--- src/rtl/id_ex_stage.sv ---
// ID/EX pipeline register for a 5-stage MIPS pipeline.
// It captures the register file read data, with a write-through bypass for the
// same-cycle WB write. It detects load-use hazards, drives a stall back to
// IF/ID, and forwards EX operands from MEM and WB.
module id_ex_stage #(
    parameter int DW         = 32,
    parameter int CTRL_W     = 8,
    parameter int STALLCNT_W = 16
) (
    input  logic                  clk,
    input  logic                  reset,
    input  logic [4:0]            rs_d,
    input  logic [4:0]            rt_d,
    input  logic [4:0]            rd_d,
    input  logic [DW-1:0]         data1,
    input  logic [DW-1:0]         data2,
    input  logic [DW-1:0]         imm_d,
    input  logic [CTRL_W-1:0]     ctrl_d,
    input  logic                  RegWrite_d,
    input  logic                  MemRead_d,
    input  logic                  flush_d,
    input  logic                  RegWrite_m,
    input  logic [4:0]            writereg_m,
    input  logic [DW-1:0]         aluout_m,
    input  logic                  RegWrite_w,
    input  logic [4:0]            writereg_w,
    input  logic [DW-1:0]         writedate_w,
    output logic                  stall_d,
    output logic                  valid_e,
    output logic [4:0]            rs_e,
    output logic [4:0]            rt_e,
    output logic [4:0]            rd_e,
    output logic [DW-1:0]         srca_e,
    output logic [DW-1:0]         srcb_e,
    output logic [DW-1:0]         imm_e,
    output logic [CTRL_W-1:0]     ctrl_e,
    output logic                  RegWrite_e,
    output logic                  MemRead_e,
    output logic [STALLCNT_W-1:0] stall_cnt
);

    // Registered operand values, before EX forwarding is applied
    logic [DW-1:0] a_e;
    logic [DW-1:0] b_e;
    logic          hazard;
    logic          bubble;
    logic [DW-1:0] a_byp;
    logic [DW-1:0] b_byp;

    // The regfile write lands on the same edge we capture, so its read port still
    // shows the old value. Register 0 never takes a bypass.
    function automatic logic [DW-1:0] wb_bypass(
        input logic [4:0]    r,
        input logic [DW-1:0] rdata,
        input logic          we_w,
        input logic [4:0]    wr_w,
        input logic [DW-1:0] wd_w
    );
        if (we_w && (wr_w == r) && (r != 5'd0))
            return wd_w;
        return rdata;
    endfunction

    // When both MEM and WB write the register, MEM holds the younger producer and wins
    function automatic logic [DW-1:0] ex_forward(
        input logic [4:0]    r,
        input logic [DW-1:0] held,
        input logic          we_m,
        input logic [4:0]    wr_m,
        input logic [DW-1:0] res_m,
        input logic          we_w,
        input logic [4:0]    wr_w,
        input logic [DW-1:0] wd_w
    );
        if (r == 5'd0)
            return '0;
        if (we_m && (wr_m == r))
            return res_m;
        if (we_w && (wr_w == r))
            return wd_w;
        return held;
    endfunction

    // Saturating increment: the counter holds once it reaches all-ones
    function automatic logic [STALLCNT_W-1:0] sat_inc(input logic [STALLCNT_W-1:0] cnt);
        if (&cnt)
            return cnt;
        return cnt + STALLCNT_W'(1);
    endfunction

    // Load-use hazard detection. A flush kills the dependent instruction, so it cancels the stall.
    always_comb begin
        hazard  = valid_e & MemRead_e & (rt_e != 5'd0) & ((rt_e == rs_d) | (rt_e == rt_d));
        stall_d = hazard & ~flush_d;
        bubble  = stall_d | flush_d;
        a_byp   = wb_bypass(rs_d, data1, RegWrite_w, writereg_w, writedate_w);
        b_byp   = wb_bypass(rt_d, data2, RegWrite_w, writereg_w, writedate_w);
    end

    // ID -> EX capture. A bubble clears every field, including the don't-care ones.
    always_ff @(posedge clk) begin
        if (reset || bubble) begin
            valid_e    <= 1'b0;
            RegWrite_e <= 1'b0;
            MemRead_e  <= 1'b0;
            ctrl_e     <= '0;
            rs_e       <= '0;
            rt_e       <= '0;
            rd_e       <= '0;
            imm_e      <= '0;
            a_e        <= '0;
            b_e        <= '0;
        end else begin
            valid_e    <= 1'b1;
            RegWrite_e <= RegWrite_d;
            MemRead_e  <= MemRead_d;
            ctrl_e     <= ctrl_d;
            rs_e       <= rs_d;
            rt_e       <= rt_d;
            rd_e       <= rd_d;
            imm_e      <= imm_d;
            a_e        <= a_byp;
            b_e        <= b_byp;
        end
    end

    // Count load-use stall cycles since reset
    always_ff @(posedge clk) begin
        if (reset)
            stall_cnt <= '0;
        else if (stall_d)
            stall_cnt <= sat_inc(stall_cnt);
    end

    // EX operand forwarding from MEM and WB
    always_comb begin
        srca_e = ex_forward(rs_e, a_e, RegWrite_m, writereg_m, aluout_m,
                            RegWrite_w, writereg_w, writedate_w);
        srcb_e = ex_forward(rt_e, b_e, RegWrite_m, writereg_m, aluout_m,
                            RegWrite_w, writereg_w, writedate_w);
    end

endmodule

--- config.mk ---
export PLATFORM = asap7
export DESIGN_NAME = id_ex_stage
export DESIGN_NICKNAME = d
export VERILOG_FILES = /design/src/rtl/id_ex_stage.sv
export SDC_FILE = /design/constraint.sdc
export NUM_CORES = 1
export LEC_CHECK = 0
export BUFFER_PORTS_ARGS = -buffer_cell BUFx3_ASAP7_75t_R
export CAP_MARGIN = 25
export CORE_AREA = 2.5 2.5 21.9 18.3
export CORNER = BC
export CTS_CLUSTER_DIAMETER = 10
export DETAILED_ROUTE_END_ITERATION = 7
export DIE_AREA = 0 0 24.4 20.8
export GPL_TIMING_DRIVEN = 0
export PLACE_DENSITY = 0.67
export SYNTH_ARGS = -nofsm -noshare
export SYNTH_HDL_FRONTEND = slang
export SYNTH_SLANG_ARGS = --single-unit
--- constraint.sdc ---
# times in ps, capacitances in fF
create_clock -name clk -period 260 [get_ports clk]
set_clock_uncertainty 10 [all_clocks]
set_input_delay 39 -clock clk [delete_from_list [all_inputs] [get_ports clk]]
set_output_delay 39 -clock clk [all_outputs]
set_load 1 [all_outputs]
==> results of run 1 <==
## how the worst max path moves through the flow
stage,start,end,slack [ps],depth (start not counted)
after floorplan,writereg_w[4],srca_e[0],5,8
after global placement,writereg_w[4],srca_e[0],-27,9
after detailed placement,writereg_w[4],srca_e[0],-28,9
after CTS,rs_e[4],srca_e[0],-65,8
after global routing,rs_e[4],srca_e[27],-74,8
final,rs_e[4],srca_e[27],-66,8
## kinds of logic (layout without fill, tap and decap cells)
logic type / Yosys count / after routing / synth area share (%)
simple gates: 350 / 350 / 28.9
buf+inv: 204 / 875 / 10.5
flops: 138 / 138 / 33.9
compound gates: 253 / 253 / 22.5
xor+xnor: 31 / 31 / 4.19
## layout by cell type (no fill, tap or decap), types with 2 or more instances in the layout
cell type  count
AND2x2        51
AND2x4        73
AND3x1       138
AND4x1         2
AND5x1         6
AO21x1       103
AO31x2         8
AOI21x1       35
AOI22x1        2
BUFx10        16
BUFx12         4
BUFx12f       26
BUFx2        310
BUFx24         2
BUFx3        356
BUFx4f         6
BUFx6f        29
DFFHQNx1     138
INVx1        115
INVx3          4
INVx5          4
INVx6          2
NAND2x1        4
NAND2x2        2
NOR2x1         8
NOR3x1         3
OA211x2       32
OA21x2        67
OA222x2        2
OAI21x1        2
OR3x1         42
OR4x1         11
OR5x1          7
XNOR2x2       23
XOR2x2         8
## critical path: cells and delay by family, from the launching register on
| kind | cells | cell delay, ps |
|---|---|---|
| buf+inv | 3 | 50 |
| flops | 1 | 46 |
| simple gates | 2 | 45 |
| compound gates | 2 | 35 |
| xor+xnor | 1 | 28 |
## area by class of cell
class / count / area, um2 / share of cell area (%)
Buffer: 85 / 10.6 / 5.65
Clock buffer: 23 / 5.18 / 2.76
Clock inverter: 9 / 0.831 / 0.443
Inverter: 116 / 5.13 / 2.73
Multi-Input combinational cell: 634 / 67.6 / 36.0
Sequential cell: 138 / 40.2 / 21.4
Tap cell: 114 / 3.32 / 1.77
Timing Repair Buffer: 642 / 54.9 / 29.2
## report_power, final
group	total, mW	leakage [nW]	switching, mW	internal [mW]
clock network	0.954	5.67	0.364	0.591
logic	0.634	112	0.240	0.394
registers	0.842	22.5	0.0118	0.830
total	2.43	140	0.615	1.81
## cell usage after synthesis (8+ instances only)
master    count  area, um2
XOR2x2        8       1.28
BUFx2        68       4.96
NOR2x1        8      0.700
XNOR2x2      23       3.69
OA211x2      32       3.73
AND2x4       50       7.29
OR3x1        43       3.76
AND2x2       74       6.47
INVx1       115       5.03
DFFHQNx1    138       40.2
OA21x2       67       6.84
AO31x2        8       1.87
AO21x1      103       9.01
AOI21x1      35       4.08
OR4x1        11       1.12
AND3x1      138       12.1
## through the flow
step	cells	hold slack [ps]	cell area (um2)	worst slack (ps)
floorplan	976	29.6	119	5.16
global placement	1424	31.5	151	-26.9
detailed placement	1424	32.2	151	-27.6
CTS	1729	0.00175	180	-65.3
global route	1761	0.0986	188	-74.0
finish	1761	2.64	188	-66.5
## layer usage
| layer | vias up | wire length (um) | share of wire (%) | GRT usage (%) |
|---|---|---|---|---|
| M1 | 4605 | - | - | - |
| M2 | 6113 | 1550 | 34 | 20.2 |
| M3 | 895 | 1970 | 43 | 18.8 |
| M4 | 281 | 561 | 12 | 4.80 |
| M5 | 0 | 449 | 9.9 | 5.86 |
| M6 | 0 | 0 | 0 | 0 |
| M7 | - | 0 | 0 | 0 |
## timing repair
item,4_1_cts,5_1_grt
resized for setup,78,95
hold buffers,261,34
setup endpoints to repair,65,170
hold endpoints to repair,128,32
gates cloned,3,12
setup buffers,10,10
pin swaps,4,53
## sequential cells by signal (all words and copies together), names as in the netlist
name        cells
RegWrite_e      1
imm_e          32
rt_e            5
b_e            32
a_e            32
rd_e            5
rs_e            5
valid_e         1
ctrl_e          8
stall_cnt      16
MemRead_e       1
==> impl_results.rst, run 1 <==
.. list-table::
   :header-rows: 1

   * - Metric
     - Value
   * - Minimum period implied by the final worst setup slack
     - 326 ps
   * - Remaining design rule violation count
     - 0
   * - GRT Total Usage
     - about a tenth
   * - End of the worst hold path
     - a_e[14]
   * - Number of storage elements in the synthesis netlist
     - 138
   * - Share of layout cells above drive strength 1
     - a little over three fifths
   * - Failing checks
     - negative setup slack
   * - Total clock sinks
     - 138
   * - Final Cycle Share
     - 126%
   * - Number of H-tree levels
     - 4
   * - Fin worst setup slack
     - -66.5 ps
   * - Reg2reg end
     - b_e[25]
   * - Pin count of the biggest net entering global routing
     - 17
   * - GPL Wtd Cong
     - about 0.56
   * - Global-route wire length before repair
     - ~6300 um
   * - Number of fillers in the final layout
     - 1564
   * - Reg2reg path depth
     - 11
   * - Worst Setup Path Type
     - reg -> out
   * - Start point of the worst min-delay path
     - writedate_w[14]
   * - Hold violation count in the final report
     - 0
   * - Data required, critical path
     - roughly 210 ps
   * - Vias after detailed routing
     - between 10000 and 15000
   * - Mean post-synth cell area
     - roughly 0.12 um2
   * - Number of instances on the worst hold path
     - 4
   * - Proportion of register bits with asynchronous set or reset after synthesis
     - 0%
   * - Starting DRC count in detailed routing
     - around 180
   * - Flip-flop cell with the highest count after synthesis
     - DFFHQNx1
   * - Maximum fanout along the worst path
     - 10
   * - Reg2reg start
     - rt_e[0]
   * - Setup-violating endpoint count in the final report
     - between 100 and 150
   * - Worst-case register-to-register setup slack
     - -14 ps
   * - Initial standard-cell utilization of the core
     - 39.9%
   * - Detailed placement HPWL
     - 3390 um
   * - Setup repair after global routing missed its margin
     - yes
   * - Total routed wirelength
     - 4530 um
   * - Die Outline Area
     - 508 um2
   * - Max Buffers Root-to-Sink
     - 2
   * - Fmax
     - roughly 3100 MHz
   * - Nets@finish
     - around 1800
   * - Remaining number of nets flagged by the antenna check after routing
     - 0
   * - Avg WL per Cell
     - approximately 2.6 um
   * - Static Leak
     - approximately 140 nW
   * - Critical Path Start Type
     - register
   * - TritonCTS clock tree
     - done
   * - Core area
     - 298 um2
   * - Die boundary width
     - ~24 um
   * - Highest cell delay on the worst timing path
     - roughly 46 ps
   * - Synth cell types
     - 33
   * - Global route overflow
     - 0
   * - Crit path arrival time
     - roughly 280 ps
   * - Number of global-route vias before repair
     - around 11000
   * - Peak supply drop
     - between 0.006 and 0.007 V
   * - Average vias per placed instance
     - 6.75
   * - Critical Path Slowest Stage Cell
     - DFFHQNx1
   * - Number of max-cap violations
     - 0
   * - Synth warn
     - 1
   * - Status
     - finished, violations left
   * - Share of the core filled with cells in the final layout
     - between 60% and 70%
   * - Number of iterations in the first detailed-routing pass
     - 4
   * - Later-pin clock latency in the skew report
     - between 60 and 70 ps
   * - Kind of end point of the critical path
     - primary output
   * - Number of buffers inserted during clock tree synthesis
     - 17
   * - Pwr Density
     - around 13000 mW/mm2
   * - Synthesized instance count
     - roughly 980
   * - Number of cell rows
     - between 50 and 60
   * - Clock transition time at the flip-flop clock pins of the worst setup and hold paths
     - between 10 and 15 ps
   * - Clk Tree Root Cell
     - BUFx4
   * - I/O pin count
     - approximately 340
   * - Worst min-delay path category
     - in -> reg
   * - Post-synthesis instance area
     - approximately 120 um2
   * - Post-synth net total
     - between 1000 and 1500
   * - Overall die height
     - ~21 um
   * - CP Cell Sequence
     - XOR2x2 > AND4x1 > BUFx6f > BUFx12f > AOI21x1 > OR3x1 > OA211x2 > BUFx3
   * - Setup TNS
     - -4247 ps
   * - Relative slew margins
     - between 80 and 90%
   * - Transition time at the pin with the least slew margin
     - around 55 ps
   * - Synthesis-to-layout area growth
     - 58.2%
   * - Number of port buffers
     - approximately 330
   * - Post-layout total power
     - roughly 2.4 mW
   * - Antenna cell count
     - 0
   * - Pins Over Slew Limit
     - 0
   * - Sequential element share of the synthesized area
     - around a third
(Power assumes the default switching activity.)
==> run 2: changes to the inputs <==
--- a/config.mk
+++ b/config.mk
@@ -7,11 +7,11 @@
 export LEC_CHECK = 0
 export BUFFER_PORTS_ARGS = -buffer_cell BUFx3_ASAP7_75t_R
 export CAP_MARGIN = 25
-export CORE_AREA = 2.5 2.5 21.9 18.3
+export CORE_AREA = 1.2 1.2 20.6 17
 export CORNER = BC
 export CTS_CLUSTER_DIAMETER = 10
 export DETAILED_ROUTE_END_ITERATION = 7
-export DIE_AREA = 0 0 24.4 20.8
+export DIE_AREA = 0 0 21.8 18.2
 export GPL_TIMING_DRIVEN = 0
 export PLACE_DENSITY = 0.67
 export SYNTH_ARGS = -nofsm -noshare
==> impl_results.rst, run 2 (same netlist as run 1, synthesis figures left out) <==
.. list-table::
   :header-rows: 1

   * - Metric
     - Value
   * - Total routed wirelength
     - 4060 um
   * - CP Cell Sequence
     - XOR2x2 > AND4x1 > BUFx6f > BUFx12f > AOI21x1 > OR3x1 > OA211x2 > BUFx3
   * - Synthesis-to-layout area growth
     - 56.6%
   * - Post-layout total power
     - 2.30 mW
   * - Critical Path Slowest Stage Cell
     - DFFHQNx1
   * - Largest registers
     - a_e (32), b_e (32), imm_e (32)
   * - Number of iterations in the first detailed-routing pass
     - 4
   * - Family of cells with the greatest summed delay on the critical path
     - buffers and inverters
   * - Max Buffers Root-to-Sink
     - 2
   * - Global route overflow
     - 0
   * - Average vias per placed instance
     - around 6.7
   * - Fin worst setup slack
     - -68.3 ps
   * - GRT Total Usage
     - around an eighth
   * - Global-route wire length before repair
     - ~5800 um
   * - Clk Tree Root Cell
     - BUFx4
   * - Overall die height
     - ~18 um
   * - DP Area
     - 151 um2
   * - Remaining number of nets flagged by the antenna check after routing
     - 0
   * - Highest cell delay on the worst timing path
     - roughly 45 ps
   * - Wire length on M4
     - between 400 and 500 um
   * - Failing checks
     - negative setup slack
   * - Worst Setup Path Type
     - reg -> out
   * - Total clock sinks
     - 138
   * - Die boundary width
     - between 20 and 25 um
   * - Finished layout cell area
     - ~190 um2
   * - Setup-violating endpoint count in the final report
     - 186
   * - Peak supply drop
     - 0.00531 V
   * - Pin count of the biggest net entering global routing
     - 17
   * - Number of port buffers
     - around 330
   * - Share of the core filled with cells in the final layout
     - 62.5%
   * - Detailed placement HPWL
     - around 3000 um
   * - Starting DRC count in detailed routing
     - between 200 and 250
   * - Static Leak
     - ~140 nW
   * - CP Buf/Inv Count
     - 3
   * - Avg WL per Cell
     - ~2.3 um
   * - Die Outline Area
     - 397 um2
   * - Setup repair after global routing missed its margin
     - yes
   * - Maximum fanout along the worst path
     - 10
   * - Kind of end point of the critical path
     - primary output
   * - Fmax
     - between 3000 and 4000 MHz
   * - Number of global-route vias before repair
     - 10875
   * - Most common cell after layout, fill and taps aside
     - BUFx3
   * - I/O pin count
     - 339
   * - Nets@finish
     - about 1800
   * - GPL Wtd Cong
     - just under 0.6
   * - Number of max-cap violations
     - 0
   * - Initial standard-cell utilization of the core
     - roughly 40%
   * - Hold Worst Slack
     - 2.25 ps
   * - Later-pin clock latency in the skew report
     - 64 ps
   * - Hold violation count in the final report
     - 0
   * - Clock transition time at the flip-flop clock pins of the worst setup and hold paths
     - roughly 13 ps
   * - Status
     - finished, violations left
   * - Setup TNS
     - -5045 ps
   * - Share of layout cells above drive strength 1
     - a little over three fifths
   * - Number of cell rows
     - 57
   * - Critical Path Start Type
     - register
   * - Core area
     - just under 300 um2
   * - Crit path arrival time
     - roughly 280 ps
   * - Highest-count cells in the layout ignoring fill and taps
     - BUFx3 (359), BUFx2 (323), DFFHQNx1 (138), AND3x1 (138), INVx1 (114)
   * - Minimum period implied by the final worst setup slack
     - ~330 ps
   * - Number of H-tree levels
     - 4
   * - Vias after detailed routing
     - about 12000
   * - TritonCTS clock tree
     - done
   * - M3 WL post-DR
     - roughly 1800 um
   * - Transition time at the pin with the least slew margin
     - ~52 ps
   * - Antenna cell count
     - 0
   * - Pins Over Slew Limit
     - 0
   * - Pwr Density
     - 12400 mW/mm2
   * - Data required, critical path
     - about 210 ps
   * - Final Cycle Share
     - 126%
   * - Number of buffers inserted during clock tree synthesis
     - 17
   * - Relative slew margins
     - between 80% and 90%
   * - Remaining design rule violation count
     - 0
   * - Length of routed wiring on M2
     - roughly 1500 um
   * - Worst min-delay path category
     - in -> reg
## run 2: worst paths after layout
| check | from | endpoint | slack (ps) | cells after the start |
|---|---|---|---|---|
| max reg2reg | rt_e[0] | a_e[7] | -20 | 12 |
| max | rs_e[2] | srca_e[27] | -68 | 8 |
| min reg2reg | stall_cnt[15] | stall_cnt[15] | 32 | 1 |
| min | writedate_w[30] | b_e[30] | 2 | 4 |
## run 2: power by group
part	leakage [nW]	switching (mW)	internal, mW
logic	110	0.233	0.383
clock network	4.76	0.385	0.461
registers	22.5	0.0114	0.829
## run 2: routing by layer
metal | track usage [%] | vias to the layer above | share of wire [%]
M1 | - | 4621 | -
M2 | 26.4 | 6016 | 37
M3 | 22.5 | 915 | 45
M4 | 4.14 | 254 | 11
M5 | 4.50 | 0 | 6.3
M6 | 0 | 0 | 0
M7 | 0 | - | 0
## run 2: layout make-up
class / instances / area (um2)
inverter: 116 / 5.15
multi-input combinational: 634 / 66.2
fill: 1523 / 112
clock inverter: 12 / 2.10
buffer: 87 / 10.5
sequential: 138 / 40.2
tap: 114 / 3.32
timing repair buffer: 648 / 54.4
clock buffer: 20 / 3.95
## run 2: stage by stage
step / std cells / setup WS (ps)
finish: 1769 / -68.3
CTS: 1716 / -65.8
global placement: 1424 / -29.2
detailed placement: 1424 / -28.9
global route: 1769 / -77.0
floorplan: 976 / 5.16
## run 2: timing repair
item / 4_1_cts / 5_1_grt
hold buffers: 251 / 35
pin swaps: 3 / 6
setup buffers: 8 / 10
endpoints found under the setup margin: 65 / 148
cloned: 2 / 8
endpoints found under the hold margin: 128 / 28
resized for setup: 70 / 61
## run 2: tightest hold or removal path, stage by stage
cell and delay (ps):
BUFx3 11, AND3x1 11, AO21x1 12, AND2x4 12
